File: src/rtl/seg_scan_n.sv
// Time-multiplexed N-digit seven-segment scanner with a load-strobed shadow, leading-zero blanking
// and optional per-digit blink, compiled in when SEG_BLINK_EN is defined.
module seg_scan_n #(
    parameter int DIGITS      = 4,
    parameter int CLK_DIV     = 50000,
    parameter int BLINK_TICKS = 250
) (
    input  logic                  clk,
    input  logic                  clr,
    input  logic [4*DIGITS-1:0]   num,
    input  logic [DIGITS-1:0]     dp_in,
    input  logic                  colon,
    input  logic                  load,
    input  logic                  blank_lz,
    input  logic [DIGITS-1:0]     blink_mask,
    output logic [7:0]            seg,
    output logic [DIGITS-1:0]     an,
    output logic                  dp
);
    localparam int TW = $clog2(CLK_DIV);
    localparam int IW = (DIGITS > 1) ? $clog2(DIGITS) : 1;

    logic [TW-1:0]         tick_cnt;
    logic                  tick;
    logic [IW-1:0]         idx, slot;
    logic                  active;
    logic [4*DIGITS-1:0]   num_s, num_d;
    logic [DIGITS-1:0]     dp_s, dp_d;
    logic                  colon_s, colon_d, blank_d;

    assign tick = (tick_cnt == TW'(CLK_DIV - 1));

    always_ff @(posedge clk or negedge clr) begin
        if (!clr) begin
            num_s   <= '0;
            dp_s    <= '0;
            colon_s <= 1'b0;
        end else if (load) begin
            num_s   <= num;
            dp_s    <= dp_in;
            colon_s <= colon;
        end
    end

    // Display state changes only on a scan tick; slot holds the digit shown until the next tick.
    always_ff @(posedge clk or negedge clr) begin
        if (!clr) begin
            tick_cnt <= '0;
            idx      <= '0;
            slot     <= '0;
            active   <= 1'b0;
            num_d    <= '0;
            dp_d     <= '0;
            colon_d  <= 1'b0;
            blank_d  <= 1'b0;
        end else begin
            // NOTE: non-blocking assignments keep every register sampling pre-edge values.
            tick_cnt <= tick ? '0 : tick_cnt + 1'b1;
            if (tick) begin
                idx     <= (idx == IW'(DIGITS - 1)) ? '0 : idx + 1'b1;
                slot    <= idx;
                active  <= 1'b1;
                num_d   <= num_s;
                dp_d    <= dp_s;
                colon_d <= colon_s;
                blank_d <= blank_lz;
            end
        end
    end

`ifdef SEG_BLINK_EN
    localparam int BW = $clog2(BLINK_TICKS + 1);

    logic [BW-1:0]     blink_cnt;
    logic              phase;
    logic [DIGITS-1:0] blink_d;

    always_ff @(posedge clk or negedge clr) begin
        if (!clr) begin
            blink_cnt <= '0;
            phase     <= 1'b0;
            blink_d   <= '0;
        end else if (tick) begin
            blink_d <= blink_mask;
            if (blink_cnt == BW'(BLINK_TICKS - 1)) begin
                blink_cnt <= '0;
                phase     <= ~phase;
            end else begin
                blink_cnt <= blink_cnt + 1'b1;
            end
        end
    end
`else
    logic unused_blink;
    assign unused_blink = ^{blink_mask, (BLINK_TICKS > 0)};
`endif

    logic [3:0]        digit;
    logic              dp_bit, upper_zero, lz, blink_bit;
    logic [6:0]        glyph;
    logic [7:0]        seg_nx;
    logic [DIGITS-1:0] an_nx;
    logic              dp_nx;

    always_comb begin
        // NOTE: every output of this block gets a default first so no latch is inferred.
        digit      = 4'd0;
        dp_bit     = 1'b0;
        lz         = 1'b0;
        blink_bit  = 1'b0;
        upper_zero = 1'b1;
        an_nx      = '1;
        // Walk from the most significant digit so upper_zero covers digits i..DIGITS-1.
        for (int i = DIGITS - 1; i >= 0; i--) begin
            upper_zero = upper_zero & (num_d[4*i +: 4] == 4'd0);
            if (IW'(i) == slot) begin
                digit    = num_d[4*i +: 4];
                dp_bit   = dp_d[i];
                lz       = blank_d && (i != 0) && upper_zero;
                an_nx[i] = 1'b0;
`ifdef SEG_BLINK_EN
                blink_bit = blink_d[i];
`endif
            end
        end

        case (digit)
            4'h0: glyph = 7'h40;
            4'h1: glyph = 7'h79;
            4'h2: glyph = 7'h24;
            4'h3: glyph = 7'h30;
            4'h4: glyph = 7'h19;
            4'h5: glyph = 7'h12;
            4'h6: glyph = 7'h02;
            4'h7: glyph = 7'h78;
            4'h8: glyph = 7'h00;
            4'h9: glyph = 7'h10;
            4'hA: glyph = 7'h08;
            4'hB: glyph = 7'h03;
            4'hC: glyph = 7'h46;
            4'hD: glyph = 7'h21;
            4'hE: glyph = 7'h06;
            default: glyph = 7'h0E;
        endcase

        seg_nx = lz ? 8'hFF : {~dp_bit, glyph};
        dp_nx  = ~colon_d;

`ifdef SEG_BLINK_EN
        if (phase && blink_bit) begin
            seg_nx = 8'hFF;
            an_nx  = '1;
        end
        if (phase && blink_d[0]) dp_nx = 1'b1;
`else
        blink_bit = 1'b0;
`endif
    end

    always_ff @(posedge clk or negedge clr) begin
        if (!clr) begin
            seg <= 8'hFF;
            an  <= '1;
            dp  <= 1'b1;
        end else if (active) begin
            seg <= seg_nx;
            an  <= an_nx;
            dp  <= dp_nx;
        end
    end
endmodule

File: config.mk
export PLATFORM = asap7
export DESIGN_NAME = seg_scan_n
export DESIGN_NICKNAME = d
export VERILOG_FILES = /design/src/rtl/seg_scan_n.sv
export SDC_FILE = /design/constraint.sdc
export NUM_CORES = 1
export LEC_CHECK = 0
export BUFFER_PORTS_ARGS = -buffer_cell BUFx4_ASAP7_75t_R
export CORE_MARGIN = 1.5
export CORE_UTILIZATION = 60
export CORNER = WC
export CTS_BUF_LIST = BUFx16f_ASAP7_75t_R
export CTS_CLUSTER_SIZE = 28
export DETAILED_ROUTE_END_ITERATION = 16
export PLACE_DENSITY = 0.85
export SLEW_MARGIN = 30
export SYNTH_ARGS = -nofsm -noshare
export SYNTH_HDL_FRONTEND = slang
export SYNTH_SLANG_ARGS = --single-unit
File: constraint.sdc
# times in ps, capacitances in fF
create_clock -name clk -period 560 [get_ports clk]
set_input_delay 112 -clock clk [delete_from_list [all_inputs] [get_ports clk]]
set_output_delay 112 -clock clk [all_outputs]
set_load 2 [all_outputs]
==> results of run 1 <==
[state kept, by name (all words and copies together), names as in the netlist]
name      cells
num_d        16
num_s        16
tick_cnt     16
seg           8
an            4
dp_d          4
dp_s          4
idx           2
slot          2
active        1
blank_d       1
colon_d       1
colon_s       1
dp            1
[routing by layer]
layer  track usage  vias to the layer above  part of all wire
M4          0.0222                       21             0.094
M7               0                        -                 0
M3           0.145                      196              0.50
M5          0.0241                        0             0.024
M1               -                     1370                 -
M6               0                        0                 0
M2           0.161                     2013              0.38
[power groups by stage]
stage	combinational, mW	clock, mW	sequential (mW)
after floorplan	0.00885	0	0.0872
final	0.0162	0.148	0.0863
after global placement	0.0148	0	0.0876
after CTS	0.0161	0.149	0.0863
after detailed placement	0.0160	0	0.0876
after global routing	0.0173	0.154	0.0864
[final cells by class]
cell class / count / area [um2] / area share
clock buffers: 9 / 2.89 / 0.0411
repair buffers: 46 / 4.99 / 0.0710
inverters: 26 / 1.15 / 0.0164
clock inverters: 7 / 0.831 / 0.0118
flip-flops and latches: 77 / 29.2 / 0.416
multi-input cells: 232 / 25.8 / 0.367
well taps: 70 / 2.04 / 0.0291
tie cells: 77 / 3.37 / 0.0480
[Yosys cell counts, types with 2 or more instances]
cell / number / share of area
OR5x1: 2 / 0.0040
OAI21x1: 5 / 0.010
AOI22x1: 2 / 0.0050
AOI211x1: 7 / 0.021
XOR2x2: 7 / 0.019
BUFx6f: 4 / 0.010
AND4x1: 4 / 0.0071
OR2x2: 3 / 0.0045
BUFx2: 11 / 0.014
NAND2x1: 20 / 0.030
OA211x2: 9 / 0.018
AO31x2: 3 / 0.012
OR4x2: 2 / 0.0040
INVx1: 25 / 0.019
AO221x1: 2 / 0.0050
AO21x1: 30 / 0.045
NOR2x1: 24 / 0.036
XNOR2x2: 4 / 0.011
OR4x1: 7 / 0.012
AND2x2: 37 / 0.056
OR3x1: 9 / 0.014
BUFx3: 4 / 0.0060
AND3x1: 6 / 0.0091
AOI21x1: 19 / 0.038
OA31x2: 2 / 0.0076
AO211x2: 10 / 0.040
DFFASRHQNx1: 77 / 0.50
OA21x2: 12 / 0.021
OA22x2: 2 / 0.0050
[kinds of logic after synthesis]
kind of cell | count (synthesis)
other | 1
buffers and inverters | 45
flip-flops | 77
AO/OA/AOI/OAI | 104
XOR/XNOR | 11
AND/OR/NAND/NOR | 117
[worst max path at each step]
stage / start / to / depth (start not counted)
after floorplan: tick_cnt[0] / tick_cnt[13] / 6
after global placement: slot[1] / seg[4] / 5
after detailed placement: slot[1] / seg[4] / 5
after CTS: slot[1] / seg[4] / 5
after global routing: slot[1] / seg[4] / 5
final: slot[1] / seg[4] / 5
[critical path, cell delays in order, from the launching register on]
cell         delay (ps)
DFFASRHQNx1         111
INVx1                79
OA211x2             105
OR4x1                84
OA211x2              60
AOI22x1              22
==> results.py, run 1 <==
metrics = {
    "sta": {
        "rsz0062_at_grt": "false",
        "slew_violations": 0,
        "fin_hold_ws_ps": 61.5,
        "fin_crit_sh": 0.888,
        "worstMarginPinSlew_ps": 168,
        "fmax_ghz": 2.01,
        "setup_slack_ps": 62.5,
        "clock_skew_ps": 7.80,
        "tns_ps": 0,
        "setup_viol": 0,
        "final_hold_viol_count": 0,
        "post-route-min-period_ps": 497,
        "slew_headroom": 0.475,
    },
    "critical_path": {
        "crit_fanout": 11,
        "r2r-end": "seg[4]",
        "rr_worst_depth": 5,
        "crit_type": "flop to flop",
        "critical_path_required_ps": 589,
        "end_kind": "flop",
        "worstPathArrival_ps": 527,
        "cp-start-kind": "flop",
        "r2r_start": "slot[1]",
        "r2r_slack_ps": 63,
    },
    "power": {
        "finalPower_uw": 251,
        "power_density_mw_per_mm2": 3570,
        "ir_drop_v": 0.00161,
        "switchingPower_uw": 68.8,
        "clkPwrFrac": 0.591,
        "combPwrFrac": 0.065,
        "power.leakage_nw": 814,
        "switching_share": 0.274,
        "p_int_uw": 181,
        "seq_power_share": 0.344,
    },
    "synth": {
        "synthAdderAreaFrac": 0,
        "yosysUniqueCellTypes": 35,
        "yosys.area_share.xor_xnor": 0.0305,
        "synth_compound_area_frac": 0.231,
        "synthSimpleGateAreaFrac": 0.184,
        "synth_cells": 355,
        "async_flop_share": 1.00,
        "syn_area_um2": 57.9,
        "synth_comb_area_leader": "compound AO/OA/AOI/OAI gates",
        "syn_avg_cell_area_um2": 0.163,
        "ys_ff_latch": 77,
        "ys_seq_area_frac": 0.504,
        "synth_ff_type": "DFFASRHQNx1",
        "ys_warn_count": 1,
    },
    "layout": {
        "syn2layout_area_growth_pct": 21.3,
        "final_area_um2": 70.2,
        "fin_nets": 498,
        "layout_common_cells": "DFFASRHQNx1 (77), TIEHIx1 (77), AND2x2 (37), BUFx4 (37), AO21x1 (30)",
        "final_layout_size_suffix_gt1_frac": 0.325,
        "post-route-util": 0.760,
        "stdcell_count": 544,
        "nFillCells": 430,
        "antenna_cells": 0,
    },
    "clock_network": {
        "h-tree-depth": 3,
        "clock-sinks": 77,
        "ctsRootBufferMaster": "BUFx16f",
        "path_clk_slew_ps": 16,
        "ctsResizeCount": 0,
        "clk_latency_ps": 68,
        "cts_max_path_buffers": 2,
        "postCtsSetupBuffers": 0,
        "numCtsBuffers": 9,
        "cts-hold-fix-buffers": 0,
        "cts_tree": "done",
    },
    "detailed_routing": {
        "dr_wl_m4_um": 87,
        "avgViaCountPerCell": 6.62,
        "dr.pass1.iters": 3,
        "vias": 3600,
        "wl_m3_um": 465,
        "wl_per_cell_um": 1.70,
        "wl_m2_um": 349,
        "wirelength_um": 923,
        "drt_iter0_markers": 99,
        "drc": 0,
        "ant_nets": 0,
    },
    "grt": {
        "grt_overflow": 0,
        "grt_max_degree": 43,
        "grt_pass1_wl_mm": 1.57,
        "grt_pass1_vias": 3328,
        "grtUsageTotal": 0.0721,
    },
    "status": {
        "status": "finished, final reports clean",
    },
    "placed_design": {
        "place_area_um2": 66.5,
        "numPlacedInstances": 528,
        "gp_congestion": 0.565,
        "place_ws_ps": 69.2,
        "hpwl_um": 674,
        "io_buffers": 37,
    },
    "floorplanning": {
        "die_x_um": 12.8,
        "pin_count": 42,
        "die_h_um": 12.8,
        "num_rows": 35,
        "start_util": 0.627,
        "core_um2": 92.4,
        "die_area_um2": 164,
    },
    "flow_run": {
        "drv_cap": 0,
    },
    "min_path": {
        "hp-class": "input port to asynchronous set/reset pin",
    },
}
Note: power is estimated with default switching activity, not from simulation.
==> inputs of run 2 (changes only) <==
Settings changed: CAP_MARGIN set to 10, PLACE_DENSITY 0.85 to 0.87.
Clock period 560 ps to 500 ps, I/O delays scaled along.
==> results.py, run 2 (synthesized netlist as in run 1, its figures left out) <==
metrics = {
    "status": {
        "status": "finished, final reports clean",
    },
    "clock_network": {
        "ctsRootBufferMaster": "BUFx16f",
        "clock-sinks": 77,
        "h-tree-depth": 3,
        "ctsResizeCount": 0,
        "cts-hold-fix-buffers": 0,
        "clk_latency_ps": 65,
        "cts_max_path_buffers": 2,
        "postCtsSetupBuffers": 0,
        "path_clk_slew_ps": 17,
        "cts_tree": "done",
        "numCtsBuffers": 9,
    },
    "critical_path": {
        "end_kind": "flop",
        "cp_top_family": "compound AO/OA/AOI/OAI gates",
        "crit_chain": "BUFx3 -> NAND2x1 -> OA211x2 -> OR4x1 -> OA211x2 -> AOI22x1",
        "slowest_delay_ps": 106,
        "crit_top_cell": "OA211x2",
        "worstPathArrival_ps": 499,
        "cp-start-kind": "flop",
        "crit_type": "flop to flop",
        "critical_path_buf_inv_count": 1,
        "crit_fanout": 14,
        "cpMaxStageDelayCell": "DFFASRHQNx1",
        "critical_path_required_ps": 529,
    },
    "power": {
        "finalPower_uw": 280,
        "ir_drop_v": 0.00264,
        "p_int_uw": 203,
        "switchingPower_uw": 76.5,
        "switching_share": 0.273,
        "power_density_mw_per_mm2": 3960,
        "combPwrFrac": 0.065,
        "power.leakage_nw": 833,
        "seq_power_share": 0.344,
        "clkPwrFrac": 0.591,
    },
    "detailed_routing": {
        "drc": 0,
        "avgViaCountPerCell": 6.71,
        "vias": 3692,
        "wirelength_um": 970,
        "wl_per_cell_um": 1.76,
        "drt_iter0_markers": 108,
        "ant_nets": 0,
        "dr.pass1.iters": 3,
    },
    "placed_design": {
        "hpwl_um": 696,
        "gp_congestion": 0.549,
        "place_ws_ps": 40.7,
        "io_buffers": 37,
    },
    "grt": {
        "grt_pass1_vias": 3419,
        "grt_pass1_wl_mm": 1.63,
        "grtUsageTotal": 0.0750,
        "grt_max_degree": 43,
        "grt_overflow": 0,
    },
    "sta": {
        "setup_viol": 0,
        "tns_ps": 0,
        "fmax_ghz": 2.13,
        "post-route-min-period_ps": 470,
        "setup_slack_ps": 30.5,
        "rsz0062_at_grt": "false",
        "slew_headroom": 0.487,
        "clock_skew_ps": 5.29,
        "fin_crit_sh": 0.939,
        "final_hold_viol_count": 0,
        "fin_hold_ws_ps": 36.6,
        "slew_violations": 0,
        "worstMarginPinSlew_ps": 164,
    },
    "layout": {
        "fin_nets": 504,
        "antenna_cells": 0,
        "final_layout_size_suffix_gt1_frac": 0.335,
        "layout_common_cells": "DFFASRHQNx1 (77), TIEHIx1 (77), AND2x2 (37), BUFx4 (36), AO21x1 (30)",
        "reg_top3": "num_d x16, num_s x16, tick_cnt x16",
        "syn2layout_area_growth_pct": 22.4,
    },
    "floorplanning": {
        "pin_count": 42,
        "core_um2": 92.4,
        "die_x_um": 12.8,
        "die_area_um2": 164,
        "start_util": 0.627,
        "num_rows": 35,
        "die_h_um": 12.8,
    },
    "min_path": {
        "hp-class": "input port to asynchronous set/reset pin",
    },
    "flow_run": {
        "drv_cap": 0,
    },
}
==> run 2: power by group through the flow <==
stage | logic [mW] | clock network [mW] | registers, mW
after global placement | 0.0165 | 0 | 0.0980
after global routing | 0.0194 | 0.172 | 0.0967
after CTS | 0.0181 | 0.166 | 0.0966
after detailed placement | 0.0180 | 0 | 0.0981
after floorplan | 0.00985 | 0 | 0.0976
final | 0.0182 | 0.166 | 0.0965
==> run 2: final cells by class <==
type	count	area (um2)
tap	70	2.04
tie	77	3.37
clock inverter	7	0.816
sequential	77	29.2
fill	407	21.5
inverter	26	1.15
clock buffer	9	2.89
multi-input combinational	232	25.8
timing repair buffer	52	5.61
==> run 2: path summary, 6_finish.rpt <==
check                          from        to  slack (ps)  cells past startpoint
hold reg to reg              seg[4]    seg[4]          84                      1
max in group asynchronous       clr  num_d[3]         317                      3
hold / removal                  clr    active          37                      1
setup / recovery            slot[0]    seg[4]          30                      6
min in group clk           dp_in[2]   dp_s[2]          76                      2
setup reg to reg            slot[0]    seg[4]          30                      6
==> run 2: stage by stage <==
stage | std cells | util | cell area (um2)
after floorplan | 431 | - | 61.2
after global placement | 532 | 0.720 | 66.5
after detailed placement | 534 | 0.727 | 67.1
after CTS | 550 | 0.767 | 70.8
after global routing | 550 | 0.767 | 70.8
final | 550 | 0.767 | 70.8
==> run 2: layer usage <==
| metal | wire (um) | track usage | vias to the layer above | share of wire |
|---|---|---|---|---|
| M7 | 0 | 0 | - | 0 |
| M6 | 0 | 0 | 0 | 0 |
| M5 | 22 | 0.0191 | 0 | 0.023 |
| M4 | 96 | 0.0307 | 25 | 0.099 |
| M3 | 492 | 0.152 | 205 | 0.51 |
| M2 | 358 | 0.165 | 2080 | 0.37 |
| M1 | - | - | 1382 | - |
==> inputs of run 3 (changes only) <==
Settings changed: CELL_PAD_IN_SITES_DETAIL_PLACEMENT set to 0, CELL_PAD_IN_SITES_GLOBAL_PLACEMENT set to 1, CORE_UTILIZATION 60 to 49, PLACE_DENSITY 0.87 to 0.86.
==> results.py, run 3 (synthesized netlist as in run 1, its figures left out) <==
metrics = {
    "critical_path": {
        "r2r-end": "num_d[10]",
        "r2r_slack_ps": 28,
        "crit_fanout": 17,
        "rr_worst_depth": 6,
        "worstPathArrival_ps": 502,
        "crit_type": "flop to flop",
        "end_kind": "flop",
        "cp-start-kind": "flop",
        "r2r_start": "tick_cnt[9]",
        "critical_path_required_ps": 530,
    },
    "floorplanning": {
        "num_rows": 39,
        "core_um2": 114,
        "pin_count": 42,
        "die_x_um": 13.9,
        "die_h_um": 13.9,
        "start_util": 0.507,
        "die_area_um2": 192,
    },
    "detailed_routing": {
        "drc": 0,
        "wirelength_um": 919,
        "avgViaCountPerCell": 6.35,
        "wl_m3_um": 431,
        "drt_iter0_markers": 101,
        "wl_m2_um": 393,
        "dr_wl_m4_um": 58,
        "vias": 3546,
        "ant_nets": 0,
        "dr.pass1.iters": 3,
        "wl_per_cell_um": 1.65,
    },
    "grt": {
        "grt_max_degree": 69,
        "grt_overflow": 0,
        "grtUsageTotal": 0.0609,
        "grt_pass1_wl_mm": 1.57,
        "grt_pass1_vias": 3380,
    },
    "placed_design": {
        "numPlacedInstances": 542,
        "io_buffers": 37,
        "hpwl_um": 681,
        "gp_congestion": 0.527,
    },
    "sta": {
        "clock_skew_ps": 4.67,
        "final_hold_viol_count": 0,
        "fmax_ghz": 2.12,
        "fin_crit_sh": 0.944,
        "post-route-min-period_ps": 472,
        "slew_headroom": 0.533,
        "rsz0062_at_grt": "false",
        "slew_violations": 0,
        "worstMarginPinSlew_ps": 149,
        "tns_ps": 0,
        "setup_viol": 0,
    },
    "status": {
        "status": "finished, final reports clean",
    },
    "layout": {
        "syn2layout_area_growth_pct": 22.1,
        "fin_nets": 506,
        "stdcell_count": 558,
        "nFillCells": 588,
        "post-route-util": 0.618,
        "antenna_cells": 0,
        "reg_top3": "num_d x16, num_s x16, tick_cnt x16",
        "final_layout_size_suffix_gt1_frac": 0.335,
        "layout_common_cells": "DFFASRHQNx1 (77), TIEHIx1 (77), AND2x2 (37), BUFx4 (36), AO21x1 (30)",
    },
    "clock_network": {
        "numCtsBuffers": 9,
        "ctsRootBufferMaster": "BUFx16f",
        "clk_latency_ps": 65,
        "postCtsSetupBuffers": 0,
        "cts-hold-fix-buffers": 0,
        "clock-sinks": 77,
        "ctsResizeCount": 0,
        "path_clk_slew_ps": 15,
        "cts_tree": "done",
        "cts_max_path_buffers": 2,
        "h-tree-depth": 3,
    },
    "power": {
        "ir_drop_v": 0.00269,
        "power_density_mw_per_mm2": 3840,
        "finalPower_uw": 271,
        "power.leakage_nw": 829,
    },
    "flow_run": {
        "drv_cap": 0,
    },
    "min_path": {
        "hp-class": "input port to asynchronous set/reset pin",
    },
}
==> run 3: where the power goes <==
part / internal, mW / switching [mW] / leakage [nW] / total [mW]
clock network: 0.0991 / 0.0573 / 68.6 / 0.156
logic: 0.00793 / 0.00972 / 606 / 0.0183
registers: 0.0931 / 0.00329 / 154 / 0.0965
==> run 3: worst max-delay path by stage <==
stage                     depth (start not counted)           end  slack, ps    startpoint
after floorplan                                   6  tick_cnt[13]         26   tick_cnt[0]
after global placement                            6     num_d[12]         34  tick_cnt[14]
after detailed placement                          6     num_d[10]         30  tick_cnt[14]
after CTS                                         6      num_d[1]         25  tick_cnt[14]
after global routing                              6      num_d[1]         11  tick_cnt[14]
final                                             6     num_d[10]         28   tick_cnt[9]
==> run 3: metrics by stage <==
step / hold slack, ps / setup slack, ps / area (um2)
global placement: 83.9 / 34.0 / 66.8
global route: 43.3 / 11.3 / 70.7
CTS: 75.1 / 25.3 / 70.0
finish: 45.6 / 28.0 / 70.7
detailed placement: 84.2 / 30.5 / 66.8
floorplan: 57.2 / 26.4 / 61.2
==> run 3: area by class of cell <==
class                           instances  area (um2)  area share
Inverter                               26        1.15      0.0163
Clock buffer                            9        2.89      0.0408
Sequential cell                        77        29.2       0.413
Multi-Input combinational cell        232        25.8       0.365
Tie cell                               77        3.37      0.0477
Tap cell                               78        2.27      0.0322
Clock inverter                          5       0.350     0.00495
Timing Repair Buffer                   54        5.67      0.0803
==> run 3: per-layer routing <==
layer | GRT usage | share of wire
M2 | 0.142 | 0.43
M3 | 0.114 | 0.47
M4 | 0.0234 | 0.063
M5 | 0.0219 | 0.038
M6 | 0 | 0
M7 | 0 | 0
==> run 3: critical path: stages, from the launching register on <==
cell         delay, ps
DFFASRHQNx1        102
OR4x1               64
OR5x1               85
OR3x1               78
BUFx6f              51
AND2x2              37
AOI21x1             18
